`src/rtl/ula_controller_pkg.sv`:
```
// rtl/ula_controller_pkg.sv - shared types and constants for the ULA controller
//
// Holds the controller state enum, the bit offsets of each field inside the
// 36-bit instruction word, and the default matrix geometry (N x N, DW bits).
package ula_controller_pkg;

    localparam int N_DEF   = 5;
    localparam int DW_DEF  = 8;

    localparam int INSTR_W = 36;
    localparam int OPC_LSB = 0;   // [3:0]   opcode
    localparam int ESC_LSB = 4;   // [11:4]  escalar
    localparam int BA_LSB  = 12;  // [19:12] base_a
    localparam int BB_LSB  = 20;  // [27:20] base_b
    localparam int BR_LSB  = 28;  // [35:28] base_r

    typedef enum logic [2:0] {
        IDLE   = 3'd0,
        LOAD   = 3'd1,
        EXEC   = 3'd2,
        WAIT   = 3'd3,
        STORE  = 3'd4,
        FINISH = 3'd5
    } state_t;

endpackage

```
`src/rtl/ula_controller_row_packer.sv`:
```
// rtl/ula_controller_row_packer.sv - N x N matrix register with row-wise or whole-matrix load
//
// Ports:
//   clk, rst_n   clock, asynchronous active-low reset (clears the matrix)
//   row_we_i     write row_data_i into row row_idx_i
//   row_idx_i    row index, row r occupies bits [r*N*DW +: N*DW]
//   row_data_i   one row, element j at [j*DW +: DW]
//   mat_we_i     load the whole matrix from mat_data_i (wins over row_we_i)
//   mat_data_i   full matrix input
//   mat_o        registered matrix
module ula_row_packer #(
    parameter int N    = 5,
    parameter int DW   = 8,
    parameter int IDXW = 3
) (
    input  logic                clk,
    input  logic                rst_n,
    input  logic                row_we_i,
    input  logic [IDXW-1:0]     row_idx_i,
    input  logic [N*DW-1:0]     row_data_i,
    input  logic                mat_we_i,
    input  logic [N*N*DW-1:0]   mat_data_i,
    output logic [N*N*DW-1:0]   mat_o
);

    localparam int RW = N * DW;

    logic [N*N*DW-1:0] mat_q;

    always_ff @(posedge clk or negedge rst_n) begin
        if (!rst_n) begin
            mat_q <= '0;
        end else if (mat_we_i) begin
            mat_q <= mat_data_i;
        end else if (row_we_i) begin
            for (int r = 0; r < N; r++) begin
                if (row_idx_i == IDXW'(r)) begin
                    mat_q[r*RW +: RW] <= row_data_i;
                end
            end
        end
    end

    assign mat_o = mat_q;

endmodule

```
`src/rtl/ula_controller.sv`:
```
// rtl/ula_controller.sv - sequences row loads, a ULA operation and row stores for one instruction
//
// Ports:
//   clk, rst_n                 clock, asynchronous active-low reset
//   instr_valid/instr_ready    instruction handshake, instr = {base_r, base_b, base_a, escalar, opcode}
//   mem_addr/mem_rd/mem_wr     row memory address and strobes (read data valid one cycle after mem_rd)
//   mem_rdata/mem_wdata        one row (N*DW bits)
//   ula_opcode/ula_escalar     operation controls, passed through undecoded
//   ula_start/ula_done         start held until done is sampled
//   ula_matrizA/B              operand matrices, ula_matriz_resultante result matrix
//   busy/op_done/op_err        status; op_done and op_err are single-cycle pulses
module ula_controller
    import ula_controller_pkg::*;
#(
    parameter int N       = N_DEF,
    parameter int DW      = DW_DEF,
    parameter int TIMEOUT = 255
) (
    input  logic                 clk,
    input  logic                 rst_n,
    input  logic                 instr_valid,
    output logic                 instr_ready,
    input  logic [INSTR_W-1:0]   instr,
    output logic [7:0]           mem_addr,
    output logic                 mem_rd,
    output logic                 mem_wr,
    input  logic [N*DW-1:0]      mem_rdata,
    output logic [N*DW-1:0]      mem_wdata,
    output logic [3:0]           ula_opcode,
    output logic [7:0]           ula_escalar,
    output logic                 ula_start,
    output logic [N*N*DW-1:0]    ula_matrizA,
    output logic [N*N*DW-1:0]    ula_matrizB,
    input  logic [N*N*DW-1:0]    ula_matriz_resultante,
    input  logic                 ula_done,
    output logic                 busy,
    output logic                 op_done,
    output logic                 op_err
);

    localparam int RW   = N * DW;
    localparam int IDXW = (N > 1) ? $clog2(N) : 1;
    localparam int CW   = $clog2(2 * N + 1);
    localparam int TW   = (TIMEOUT > 1) ? $clog2(TIMEOUT + 1) : 1;

    state_t          state_q;
    logic [3:0]      opcode_q;
    logic [7:0]      escalar_q;
    logic [7:0]      base_a_q;
    logic [7:0]      base_b_q;
    logic [7:0]      base_r_q;
    logic [7:0]      mem_addr_q;
    logic            mem_rd_q;
    logic            mem_wr_q;
    logic            ula_start_q;
    logic            op_done_q;
    logic            op_err_q;
    logic [CW-1:0]   rd_cnt_q;    // reads issued so far
    logic [CW-1:0]   cap_cnt_q;   // rows captured so far
    logic            rd_vld_q;    // mem_rdata carries a row this cycle
    logic [IDXW-1:0] st_idx_q;
    logic [TW-1:0]   tmr_q;

    logic [7:0]      rd_addr_d;
    logic            a_we_d;
    logic            b_we_d;
    logic            r_we_d;
    logic [IDXW-1:0] a_idx_d;
    logic [IDXW-1:0] b_idx_d;
    logic [N*N*DW-1:0] res_mat;

    // Reads 0..N-1 come from base_a, N..2N-1 from base_b; 8-bit add wraps.
    always_comb begin
        rd_addr_d = 8'd0;
        if (rd_cnt_q < CW'(N)) begin
            rd_addr_d = base_a_q + 8'(rd_cnt_q);
        end else begin
            rd_addr_d = base_b_q + 8'(rd_cnt_q - CW'(N));
        end
    end

    always_comb begin
        a_we_d  = (state_q == LOAD) && rd_vld_q && (cap_cnt_q < CW'(N));
        b_we_d  = (state_q == LOAD) && rd_vld_q && (cap_cnt_q >= CW'(N));
        a_idx_d = IDXW'(cap_cnt_q);
        b_idx_d = IDXW'(cap_cnt_q - CW'(N));
        r_we_d  = (state_q == EXEC) && ula_done;
    end

    ula_row_packer #(.N(N), .DW(DW), .IDXW(IDXW)) u_pack_a (
        .clk        (clk),
        .rst_n      (rst_n),
        .row_we_i   (a_we_d),
        .row_idx_i  (a_idx_d),
        .row_data_i (mem_rdata),
        .mat_we_i   (1'b0),
        .mat_data_i ('0),
        .mat_o      (ula_matrizA)
    );

    ula_row_packer #(.N(N), .DW(DW), .IDXW(IDXW)) u_pack_b (
        .clk        (clk),
        .rst_n      (rst_n),
        .row_we_i   (b_we_d),
        .row_idx_i  (b_idx_d),
        .row_data_i (mem_rdata),
        .mat_we_i   (1'b0),
        .mat_data_i ('0),
        .mat_o      (ula_matrizB)
    );

    // Result is captured whole in the cycle ula_done is sampled.
    ula_row_packer #(.N(N), .DW(DW), .IDXW(IDXW)) u_pack_r (
        .clk        (clk),
        .rst_n      (rst_n),
        .row_we_i   (1'b0),
        .row_idx_i  ('0),
        .row_data_i ('0),
        .mat_we_i   (r_we_d),
        .mat_data_i (ula_matriz_resultante),
        .mat_o      (res_mat)
    );

    // Row of the captured result selected by the store index.
    always_comb begin
        mem_wdata = '0;
        for (int r = 0; r < N; r++) begin
            if (st_idx_q == IDXW'(r)) begin
                mem_wdata = res_mat[r*RW +: RW];
            end
        end
    end

    always_ff @(posedge clk or negedge rst_n) begin
        if (!rst_n) begin
            state_q     <= IDLE;
            opcode_q    <= '0;
            escalar_q   <= '0;
            base_a_q    <= '0;
            base_b_q    <= '0;
            base_r_q    <= '0;
            mem_addr_q  <= '0;
            mem_rd_q    <= 1'b0;
            mem_wr_q    <= 1'b0;
            ula_start_q <= 1'b0;
            op_done_q   <= 1'b0;
            op_err_q    <= 1'b0;
            rd_cnt_q    <= '0;
            cap_cnt_q   <= '0;
            rd_vld_q    <= 1'b0;
            st_idx_q    <= '0;
            tmr_q       <= '0;
        end else begin
            op_done_q <= 1'b0;
            op_err_q  <= 1'b0;
            case (state_q)
                IDLE: begin
                    if (instr_valid && instr_ready) begin
                        opcode_q   <= instr[OPC_LSB +: 4];
                        escalar_q  <= instr[ESC_LSB +: 8];
                        base_a_q   <= instr[BA_LSB +: 8];
                        base_b_q   <= instr[BB_LSB +: 8];
                        base_r_q   <= instr[BR_LSB +: 8];
                        // First read goes out in the cycle right after accept.
                        mem_rd_q   <= 1'b1;
                        mem_addr_q <= instr[BA_LSB +: 8];
                        rd_cnt_q   <= CW'(1);
                        cap_cnt_q  <= '0;
                        rd_vld_q   <= 1'b0;
                        state_q    <= LOAD;
                    end
                end
                LOAD: begin
                    rd_vld_q <= mem_rd_q;
                    if (rd_cnt_q < CW'(2 * N)) begin
                        mem_rd_q   <= 1'b1;
                        mem_addr_q <= rd_addr_d;
                        rd_cnt_q   <= rd_cnt_q + CW'(1);
                    end else begin
                        mem_rd_q <= 1'b0;
                    end
                    if (rd_vld_q) begin
                        cap_cnt_q <= cap_cnt_q + CW'(1);
                        if (cap_cnt_q == CW'(2 * N - 1)) begin
                            tmr_q <= '0;
                            // A done still high from the ULA must fall before start rises.
                            if (ula_done) begin
                                state_q <= WAIT;
                            end else begin
                                ula_start_q <= 1'b1;
                                state_q     <= EXEC;
                            end
                        end
                    end
                end
                WAIT: begin
                    if (!ula_done) begin
                        ula_start_q <= 1'b1;
                        tmr_q       <= '0;
                        state_q     <= EXEC;
                    end
                end
                EXEC: begin
                    if (ula_done) begin
                        ula_start_q <= 1'b0;
                        mem_wr_q    <= 1'b1;
                        mem_addr_q  <= base_r_q;
                        st_idx_q    <= '0;
                        state_q     <= STORE;
                    end else if (tmr_q == TW'(TIMEOUT - 1)) begin
                        ula_start_q <= 1'b0;
                        op_err_q    <= 1'b1;
                        state_q     <= FINISH;
                    end else begin
                        tmr_q <= tmr_q + TW'(1);
                    end
                end
                STORE: begin
                    if (st_idx_q == IDXW'(N - 1)) begin
                        mem_wr_q  <= 1'b0;
                        op_done_q <= 1'b1;
                        state_q   <= FINISH;
                    end else begin
                        st_idx_q   <= st_idx_q + IDXW'(1);
                        mem_addr_q <= base_r_q + 8'(st_idx_q) + 8'd1;
                    end
                end
                FINISH: begin
                    state_q <= IDLE;
                end
                default: begin
                    state_q <= IDLE;
                end
            endcase
        end
    end

    assign instr_ready = (state_q == IDLE) && !ula_done;
    assign busy        = !instr_ready;
    assign mem_addr    = mem_addr_q;
    assign mem_rd      = mem_rd_q;
    assign mem_wr      = mem_wr_q;
    assign ula_opcode  = opcode_q;
    assign ula_escalar = escalar_q;
    assign ula_start   = ula_start_q;
    assign op_done     = op_done_q;
    assign op_err      = op_err_q;

endmodule

```
`config.mk`:
```
export PLATFORM = ihp-sg13g2
export DESIGN_NAME = ula_controller
export DESIGN_NICKNAME = d
export VERILOG_FILES = /design/src/rtl/ula_controller_pkg.sv /design/src/rtl/ula_controller_row_packer.sv /design/src/rtl/ula_controller.sv
export SDC_FILE = /design/constraint.sdc
export NUM_CORES = 1
export LEC_CHECK = 0
export BUFFER_PORTS_ARGS = -buffer_cell sg13g2_buf_2
export CORE_MARGIN = 25
export CORE_UTILIZATION = 39
export CTS_BUF_LIST = sg13g2_buf_4 sg13g2_buf_8
export CTS_CLUSTER_SIZE = 7
export DETAILED_ROUTE_END_ITERATION = 10
export PLACE_DENSITY = 0.72
export SLEW_MARGIN = 20
export SYNTH_ARGS = -nofsm -noshare
export SYNTH_HDL_FRONTEND = slang
export SYNTH_SLANG_ARGS = --single-unit
export TNS_END_PERCENT = 50
```
`constraint.sdc`:
```
create_clock -name clk -period 1.6 [get_ports clk]
set_input_delay 0.32 -clock clk [delete_from_list [all_inputs] [get_ports clk]]
set_output_delay 0.32 -clock clk [all_outputs]
set_load 0.02 [all_outputs]
```
==> results of run 1 <==
## state kept, by name, indices dropped and copies added (netlist names)
signal / flops
u_pack_a.mat_o: 200
u_pack_b.mat_o: 200
u_pack_r.mat_o: 200
base_a_q: 8
base_b_q: 8
base_r_q: 8
mem_addr: 8
tmr_q: 8
ula_escalar: 8
cap_cnt_q: 4
rd_cnt_q: 4
ula_opcode: 4
st_idx_q: 3
state_q: 3
mem_rd: 1
mem_wr: 1
op_done: 1
op_err: 1
rd_vld_q: 1
ula_start: 1
## area by class of cell
type,count,share of cell area
sequential,672,0.502
inverter,21,0.00232
multi-input combinational,1174,0.266
clock inverter,5,0.000470
timing repair buffer,1209,0.183
clock buffer,129,0.0464
## logic make-up (layout without fill, tap and decap cells)
group,Yosys count,count (layout),synth area share
xor+xnor,22,22,0.00597
flops,672,672,0.616
mux,715,715,0.243
simple gates,232,232,0.0376
compound gates,205,205,0.0388
buf+inv,237,1364,0.0585
## path summary, 6_finish.rpt
check | from | end | slack (ns) | depth (start not counted)
max | st_idx_q[2] | mem_wdata[17] | -0.15 | 6
min | instr[25] | base_b_q[5] | 0.1 | 3
max reg2reg | state_q[0] | u_pack_r.mat_o[158] | 0.09 | 8
min reg2reg | mem_addr[0] | mem_addr[0] | 0.31 | 2
max in group asynchronous | rst_n | u_pack_b.mat_o[41] | 0.74 | 6
min in group asynchronous | rst_n | base_r_q[0] | 0.22 | 2
## worst reg2reg max path, stage by stage, from the launching register on
cell	delay, ns
dfrbpq_1	0.18
buf_2	0.12
nor2_1	0.13
nand2_1	0.13
nor2_1	0.17
buf_8	0.14
buf_2	0.15
buf_2	0.18
mux2_1	0.18
## cells in the mapped netlist, drive strengths merged
cell / number
a21o: 10
or3: 6
and2: 5
dfrbpq: 672
nand2b: 12
xor2: 6
nand2: 81
nand3b: 1
or2: 10
nor2: 52
nor3: 16
nand4: 4
a21oi: 36
or4: 1
nor2b: 14
mux2: 714
a221oi: 12
mux4: 1
xnor2: 16
a22oi: 55
inv: 21
and4: 2
nor4: 7
and3: 4
buf: 216
nand3: 17
o21ai: 92
## metal layers
layer	wire, um	global-route usage	vias up
Metal1	-	-	10100
Metal2	68100	0.218	9393
Metal3	66900	0.173	288
Metal4	2200	0.000683	10
Metal5	54	0	-
## stage by stage
stage                util  setup TNS (ns)  hold slack, ns  cell area, um^2
finish              0.484           -3.42          0.0998            65600
detailed placement  0.450          -0.604           0.308            61000
global placement    0.450               0           0.295            61000
floorplan               -               0           0.282            53400
CTS                 0.477           -6.51          0.0320            64700
global route        0.484           -9.04       0.0000752            65600
## where the power goes
part,internal [mW],switching (mW)
Combinational,9.97,9.98
Clock,5.91,4.37
Sequential,33.7,3.42
## timing repair
action                                 4_1_cts  5_1_grt
endpoints found under the hold margin        0       35
resized for setup                           79       39
pin swaps                                   15       27
hold buffers                                 0       35
setup buffers                               13       20
setup endpoints to repair                   50      132
==> results.tsv, run 1 <==
stage	metric	value	unit
status	outcome	finished, violations left	
status	failing checks	max-fanout violations, negative setup slack	
yosys	Syn Inst Count	2083	
yosys	share of the synthesized area in the top cell type	0.616	
die	Starting Density	0.394	
layout	antenna cell count	0	
clock_tree	root buf cell	buf_8	
job	Max Cap Violations	0	
worst_setup_path	CP Class	reg -> out	
yosys	Netlist cell types	42	
timing	Hold Violations, Final	0	
layout	Area Overhead vs Synth	22.7	%
timing	period utilization	1.09	
layout	Register Area	0.0329	mm^2
layout	Nets	3472	
worst_setup_path	Critical Path Sink Type	primary output	
worst_setup_path	Bufs and invs on worst path	3	
drt	final antenna-violating net count	0	
die	# rows	97	
worst_setup_path	Worst path slowest cell	dfrbpq_2	
timing	Final Worst Setup Slack	-0.151	ns
timing	final setup vio count	40	
drt	residual DRC count	0	
timing	max-fanout violation count	1	
placement	HPWL Detailed	111000	um
power	Pleak	4910	nW
global_routing	first-pass GRT wire length	189000	um
yosys	register area share after synthesis	0.616	
die	die height	420	um
worst_setup_path	worst-path cell chain	buf_8, nor2b_2, buf_8, a22oi_1, o21ai_1, buf_2	
power	Pwr Total	67.3	mW
timing	Slew Limit Fails	0	
worst_setup_path	Crit path top cell by count	buf_8	
drt	detailed router's first-iteration violation count	1049	
timing	Layout Skew	0.0145	ns
worst_setup_path	Top Family by Delay on Critical Path	buffers and inverters	
global_routing	number of global-route vias before repair	21300	
timing	max_slew headroom	0.857	
clock_tree	H-tree levels	4	
die	n_taps	0	
global_routing	pin count of the biggest net entering global routing	17	
yosys	Synthesized Nets	2363	
global_routing	Total GRT Usage	0.0969	
worst_setup_path	CP max stage delay	0.23	ns
drt	Avg Vias per Cell	6.17	
clock_tree	worst skew pair latency	0.40	ns
drt	final WL	137000	um
worst_setup_path	Worst Path Required	1.28	ns
layout	commonest cells after routing, fill and taps aside	buf_2, mux2_1, dfrbpq_1	
worst_setup_path	CP max FO	7	
power	pwr/cell area	1030	mW/mm^2
die	Core ar.	0.136	mm^2
timing	Max Clk Rate	571	MHz
layout	Layout Cells excl Fill	3210	
layout	area taken by multi-input logic gates	0.0174	mm^2
yosys	Synth Register Bits	672	
global_routing	GRT overflow	0	
clock_tree	CTS tree	done	
worst_setup_path	Worst Path Arrival	1.43	ns
yosys	Avg Cell Area, Syn	25.7	um^2
worst_setup_path	CP startpoint kind	flip-flop	
hold_path	worst hold path type	in -> reg	
global_routing	initial antenna violation count	2	
drt	Avg WL per Cell	42.8	um
drt	drt first pass iters	5	
clock_tree	Inserted Clock Buffers	114	
yosys	warnings from Yosys	1	
die	I/O pin count	747	
yosys	top post-synthesis cells by area	dfrbpq_1, mux2_1, buf_8, o21ai_1, a22oi_1	
timing	Slew @ Worst Pin	0.359	ns
timing	crit path time final	1.75	ns
placement	port buffer count	746	
placement	gpl congestion	0.643	
timing	unrepaired setup endpoints after global routing	true	
yosys	mapped cell area	0.0534	mm^2
layout	most common cell after layout, fill and taps aside	buf_2	
placement	DP Worst Slack	-0.0857	ns
clock_tree	Num Clock Sinks	672	
placement	Placed Cells	3009	
layout	Filler cells	7285	
clock_tree	Clk pin slew, worst setup/hold paths	0.03	ns
clock_tree	maximum clock path buffer count	3	
power	peak supply drop	10.1	mV
drt	Vias	19800	
layout	layout cell share with drive strength beyond 1	0.342	
die	die area	0.177	mm^2
yosys	Synth area leader	dfrbpq_1	
die	Die W	420	um
Power figures use the tool's default switching activity.
==> inputs of run 2 (changes only) <==
- BUFFER_PORTS_ARGS: -buffer_cell sg13g2_buf_2 -> unset
- DONT_BUFFER_PORTS: unset -> 1
- PLACE_DENSITY: 0.72 -> 0.66
==> run 2 against run 1 <==
  * Routed wire length rose by 4.1%
  * Total power is 3.7% lower
  * Die area unchanged
  * Fmax fell by 2.7%
  * Largest power group unchanged
  * The flow still finishes with violations (max-fanout violations, negative setup slack)
  * Worst hold slack worse by 0.040 ns
  * Clock power about the same
  * Critical endpoint is now mem_wdata[36]
  * Register-to-register slack got worse by 0.02 ns
  * Critical path type unchanged
  * Highest routed layer unchanged
  * Clock-buffer cell count did not move
  * Worst setup slack got worse by 0.049 ns
==> results.tsv, run 2 (synthesis gave the netlist of run 1 again) <==
stage	metric	value	unit	change
timing	Layout Skew	0.0212	ns	+0.00672 ns
layout	Register Area	0.0329	mm^2	about the same
timing	Slew Limit Fails	0		unchanged
worst_setup_path	CP startpoint kind	flip-flop		
worst_setup_path	total stage count of the critical path	8		+2
global_routing	pin count of the biggest net entering global routing	17		unchanged
die	die height	420	um	unchanged
worst_setup_path	Bufs and invs on worst path	5		+2
layout	commonest cells after routing, fill and taps aside	mux2_1, dfrbpq_1, buf_1		
timing	Final Worst Setup Slack	-0.200	ns	-0.0493 ns
worst_setup_path	worst r2r src	st_idx_q[0]		
layout	Nets	2885		-17%
drt	Avg WL per Cell	54.4	um	+27%
layout	Post-Route Utilization	0.456		-0.0278
timing	final hold slack	0.0602	ns	-0.0396 ns
drt	detailed router's first-iteration violation count	1079		+2.9%
drt	residual DRC count	0		unchanged
placement	gpl congestion	0.648		+0.78%
power	sequential power share	0.641		+0.090
layout	area taken by multi-input logic gates	0.0174	mm^2	+0.11%
die	n_taps	0		unchanged
timing	unrepaired setup endpoints after global routing	true		
global_routing	number of global-route vias before repair	19300		-9.4%
die	die area	0.177	mm^2	unchanged
job	Max Cap Violations	0		unchanged
global_routing	GRT overflow	0		unchanged
layout	Area Overhead vs Synth	15.7	%	
global_routing	initial antenna violation count	6		+4
power	peak supply drop	16.2	mV	+60%
layout	layout cell share with drive strength beyond 1	0.145		-0.198
power	Switch Pwr	17.4	mW	-1.8%
placement	port buffer count	0		-100%
global_routing	first-pass GRT wire length	189000	um	about the same
clock_tree	Clk pin slew, worst setup/hold paths	0.04	ns	about the same
timing	max-fanout violation count	20		+19
power	pwr/cell area	1050	mW/mm^2	+2.1%
worst_setup_path	CP max stage delay	0.19	ns	-0.04 ns
worst_setup_path	Critical Path Sink Type	primary output		
die	Die W	420	um	unchanged
worst_setup_path	Top Family by Delay on Critical Path	buffers and inverters		
clock_tree	H-tree levels	4		unchanged
clock_tree	Num Clock Sinks	672		unchanged
clock_tree	maximum clock path buffer count	3		unchanged
status	failing checks	max-fanout violations, negative setup slack		
timing	Hold Violations, Final	0		unchanged
drt	Vias	18900		-4.4%
timing	Max Clk Rate	555	MHz	-2.7%
die	Core ar.	0.136	mm^2	unchanged
drt	drt first pass iters	4		-1
power	Pint	47.4	mW	-4.4%
timing	final setup vio count	32		-20%
layout	most common cell after layout, fill and taps aside	mux2_1		
power	switching share of power	0.269		+0.00522
timing	crit path time final	1.80	ns	+0.0493 ns
status	outcome	finished, violations left		
worst_setup_path	CP Class	reg -> out		
timing	max_slew headroom	0.848		-0.00894
clock_tree	worst skew pair latency	0.40	ns	about the same
power	Logic pwr share	0.200		-0.096
clock_tree	Inserted Clock Buffers	114		unchanged
placement	HPWL Detailed	110000	um	-1.4%
clock_tree	root buf cell	buf_8		
worst_setup_path	CP max FO	8		+1
worst_setup_path	Worst Path Required	1.28	ns	about the same
worst_setup_path	Worst Path Arrival	1.48	ns	+0.05 ns
worst_setup_path	Critical Path Source	st_idx_q[2]		
clock_tree	CTS tree	done		
global_routing	Total GRT Usage	0.0981		+0.00119
hold_path	hold path start	mem_rdata[12]		
hold_path	worst hold path type	in -> reg		
die	Starting Density	0.394		unchanged
timing	period utilization	1.13		+0.0308
drt	final antenna-violating net count	0		unchanged
worst_setup_path	worst-path cell chain	buf_8, buf_16, buf_16, buf_2, mux2_1, a22oi_1, o21ai_1, buf_2		
worst_setup_path	Worst Reg2Reg Path Length in Cells	10		+2
timing	Slew @ Worst Pin	0.382	ns	+0.0224 ns
power	Clock Power Share	0.160		+0.007
hold_path	hold path cells	1		-2
worst_setup_path	Worst path slowest cell	dfrbpq_2		
die	# rows	97		unchanged
power	Pleak	5150	nW	+4.8%
layout	Filler cells	7252		-0.45%
drt	final WL	143000	um	+4.1%
drt	Avg Vias per Cell	7.21		+17%
die	I/O pin count	747		unchanged
run 2: worst register-to-register path, delay by kind of cell, from the launching register on:
family / cells / stage delay [ns]
buffers and inverters: 4 / 0.46
AND/OR/NAND/NOR: 3 / 0.32
AO/OA/AOI/OAI: 3 / 0.42
flip-flops: 1 / 0.22
run 2: final timing paths:
kind,slack [ns],endpoint
max reg2reg,0.07,mem_addr[5]
min reg2reg,0.32,u_pack_r.mat_o[105]
max,-0.20,mem_wdata[36]
min in group asynchronous,0.27,u_pack_r.mat_o[133]
max in group asynchronous,0.62,u_pack_r.mat_o[124]
min,0.06,u_pack_b.mat_o[92]
run 2: metal layers:
metal | GRT usage | part of all wire | up-vias | routed length [um]
Metal4 | 0.00203 | 0.021 | 29 | 3050
Metal1 | - | - | 8964 | -
Metal5 | 0.000613 | 0.0035 | - | 495
Metal2 | 0.218 | 0.49 | 9497 | 69800
Metal3 | 0.175 | 0.49 | 448 | 69500
run 2: power by group through the flow:
stage                     combinational (mW)  sequential [mW]  clock, mW
after floorplan                         9.99             38.2          0
after global placement                  11.5             41.6          0
after detailed placement                11.8             41.7          0
after CTS                               12.3             41.6       10.4
after global routing                    13.9             42.2       11.0
final                                   12.9             41.5       10.4
run 2: layout make-up:
type	count	share of cell area
flip-flops and latches	672	0.533
multi-input cells	1174	0.282
repair buffers	622	0.133
clock buffers	129	0.0492
inverters	21	0.00246
clock inverters	3	0.000352
diodes	4	0.000352
run 2: stage by stage:
stage | instance area, um^2 | power [mW] | setup WS [ns] | std cells | TNS [ns]
detailed placement | 54800 | 53.5 | -0.0838 | 2277 | -0.820
global route | 61800 | 67.1 | -0.288 | 2624 | -6.88
floorplan | 53400 | 48.2 | 0.251 | 2083 | 0
CTS | 59400 | 64.2 | -0.168 | 2484 | -5.06
global placement | 54800 | 53.1 | -0.0539 | 2273 | -0.439
finish | 61800 | 64.8 | -0.200 | 2625 | -2.56
run 2: timing repair:
action	CTS	global route
hold buffers	66	124
setup endpoints to repair	49	87
setup buffers	10	10
pin swaps	17	47
gates resized for setup	65	42
hold endpoints to repair	104	316
==> inputs of run 3 (changes only) <==
- PLACE_DENSITY: 0.66 -> 0.68
- clock period: 1.6 -> 1.5 ns (I/O delays scaled with it)
==> run 3 against run 2 <==
  * The run still ends with max-fanout violations, negative setup slack unresolved
  * Critical endpoint is now mem_wdata[32]
  * Critical path type unchanged
  * Global-route usage rose by 0.34 points
  * Total power rose by 8.3%
  * Die area did not move
  * Sequential power rose by 6.5%
  * Critical path depth did not move
  * Register-to-register slack got worse by 0.06 ns
  * Combinational power rose by 16%
==> results.tsv, run 3 (synthesis gave the netlist of run 1 again) <==
stage	metric	value	unit	change
hold_path	worst hold path type	in -> reg		
placement	DP Worst Slack	-0.133	ns	-0.0489 ns
layout	Nets	3086		+7.0%
timing	max_slew headroom	0.790		-0.0579
clock_tree	Num Clock Sinks	672		unchanged
worst_setup_path	Worst Path Required	1.20	ns	-0.08 ns
die	die area	0.177	mm^2	unchanged
global_routing	first-pass GRT wire length	197000	um	+4.2%
worst_setup_path	CP startpoint kind	flip-flop		
worst_setup_path	Critical Path Source	st_idx_q[2]		
clock_tree	worst skew pair latency	0.41	ns	about the same
die	die height	420	um	unchanged
drt	WL Metal2	72200	um	+3.5%
power	Pleak	5010	nW	-2.6%
drt	WL Metal3	70600	um	+1.6%
drt	detailed router's first-iteration violation count	1286		+19%
timing	Setup TNS Final	-8.69	ns	-6.13 ns
timing	Slew @ Worst Pin	0.527	ns	+0.145 ns
drt	Detail Route Metal4 WL	3700	um	+21%
drt	Avg Vias per Cell	7.05		-2.3%
worst_setup_path	CP Class	reg -> out		
timing	period utilization	1.20		
job	Max Cap Violations	0		unchanged
drt	final antenna-violating net count	0		unchanged
worst_setup_path	Worst Reg2Reg Path Length in Cells	9		-1
drt	residual DRC count	0		unchanged
global_routing	Total GRT Usage	0.101		+0.00340
clock_tree	CTS tree	done		
placement	HPWL Detailed	108000	um	-1.4%
drt	Vias	19900		+5.1%
placement	gpl congestion	0.649		about the same
hold_path	hold path cells	4		+3
layout	Area Overhead vs Synth	23.2	%	
global_routing	number of global-route vias before repair	20300		+5.1%
worst_setup_path	worst r2r src	state_q[2]		
worst_setup_path	Critical Path Sink Type	primary output		
clock_tree	H-tree levels	4		unchanged
status	failing checks	max-fanout violations, negative setup slack		
layout	antenna cell count	0		-4
clock_tree	maximum clock path buffer count	3		unchanged
global_routing	initial antenna violation count	1		-5
clock_tree	root buf cell	buf_8		
hold_path	hold path start	instr[18]		
worst_setup_path	worst-path cell chain	buf_8, buf_16, buf_8, buf_16, mux2_1, a22oi_1, o21ai_1, buf_2		
die	# rows	97		unchanged
die	n_taps	0		unchanged
power	peak supply drop	18.5	mV	+14%
timing	final setup vio count	41		+28%
timing	Slew Limit Fails	0		unchanged
worst_setup_path	CP max FO	8		unchanged
timing	Hold Violations, Final	0		unchanged
timing	Layout Skew	0.0379	ns	+0.0167 ns
drt	final WL	147000	um	+2.7%
drt	Avg WL per Cell	52.0	um	-4.5%
timing	max-fanout violation count	9		-55%
worst_setup_path	Worst Path Arrival	1.50	ns	+0.02 ns
die	Die W	420	um	unchanged
layout	layout cell share with drive strength beyond 1	0.160		+0.0156
timing	Max Clk Rate	556	MHz	
clock_tree	Inserted Clock Buffers	114		unchanged
worst_setup_path	CP max stage delay	0.19	ns	about the same
timing	crit path time final	1.80	ns	
power	pwr/cell area	1070	mW/mm^2	+1.7%
timing	unrepaired setup endpoints after global routing	true		
clock_tree	Clk pin slew, worst setup/hold paths	0.04	ns	about the same
layout	most common cell after layout, fill and taps aside	mux2_1		
timing	Final Worst Setup Slack	-0.297	ns	-0.0971 ns
global_routing	GRT overflow	0		unchanged
global_routing	pin count of the biggest net entering global routing	17		unchanged
die	I/O pin count	747		unchanged
die	Starting Density	0.394		unchanged
worst_setup_path	Worst path slowest cell	dfrbpq_2		
die	Core ar.	0.136	mm^2	unchanged
drt	drt first pass iters	5		+1
placement	port buffer count	0		unchanged
layout	commonest cells after routing, fill and taps aside	mux2_1, dfrbpq_1, dlygate4sd3_1		
status	outcome	finished, violations left		
[run 3: cell count changes in the layout (fill, tap and decap cells not counted), sizes merged]
cell / previous run / this run
buf: 561 / 624
antennanp: 4 / 0
dlygate4sd3: 190 / 328
[run 3: power by group]
group	total (mW)	switching [mW]	internal, mW
Combinational	14.9	5.95	8.95
Clock	11.1	4.78	6.30
Sequential	44.2	8.30	35.9
[run 3: worst max-delay path, delay by kind of cell (launching register included)]
kind / cells / cell delay [ns]
mux: 1 / 0.13
compound gates: 2 / 0.28
buf+inv: 5 / 0.48
flops: 1 / 0.19
[run 3: through the flow]
stage          area (um^2)   util  total power, mW  std cells  hold WS, ns
2_1_floorplan        53400      -             51.5       2083        0.282
3_3_place_gp         55200  0.407             56.6       2287        0.308
3_5_place_dp         55200  0.407             57.1       2291        0.310
4_1_cts              63800  0.471             69.1       2734     0.000111
5_1_grt              65800  0.486             72.5       2822      0.00286
6_report             65800  0.486             70.2       2822        0.142
[run 3: cell type report]
cell class	count	area [um^2]
clock buffers	129	3040
clock inverters	3	21.8
fillers	6928	69700
inverters	21	152
multi-input cells	1174	17500
flip-flops and latches	672	32900
repair buffers	823	12200
[run 3: what timing repair did]
item                                   4_1_cts  5_1_grt
cloned                                       0        0
endpoints found under the hold margin      422      169
hold buffers                               295       33
pin swaps                                   31       61
setup buffers                               16       48
gates resized for setup                     88      120
setup endpoints to repair                  112      506
[run 3: worst paths after layout]
check / end / slack, ns
worst max-delay path: mem_wdata[32] / -0.30
worst min-delay path: mem_addr[6] / 0.14
worst max register to register: u_pack_a.mat_o[162] / 0.01
worst min register to register: u_pack_r.mat_o[192] / 0.32
max in group asynchronous: u_pack_a.mat_o[89] / 0.65
min in group asynchronous: u_pack_a.mat_o[45] / 0.22
[run 3: metal layers]
metal	GRT usage	share of wire	vias up
Metal1	-	-	9354
Metal2	0.232	0.49	9949
Metal5	0	0.00090	-
Metal3	0.178	0.48	573
Metal4	0.00104	0.025	19
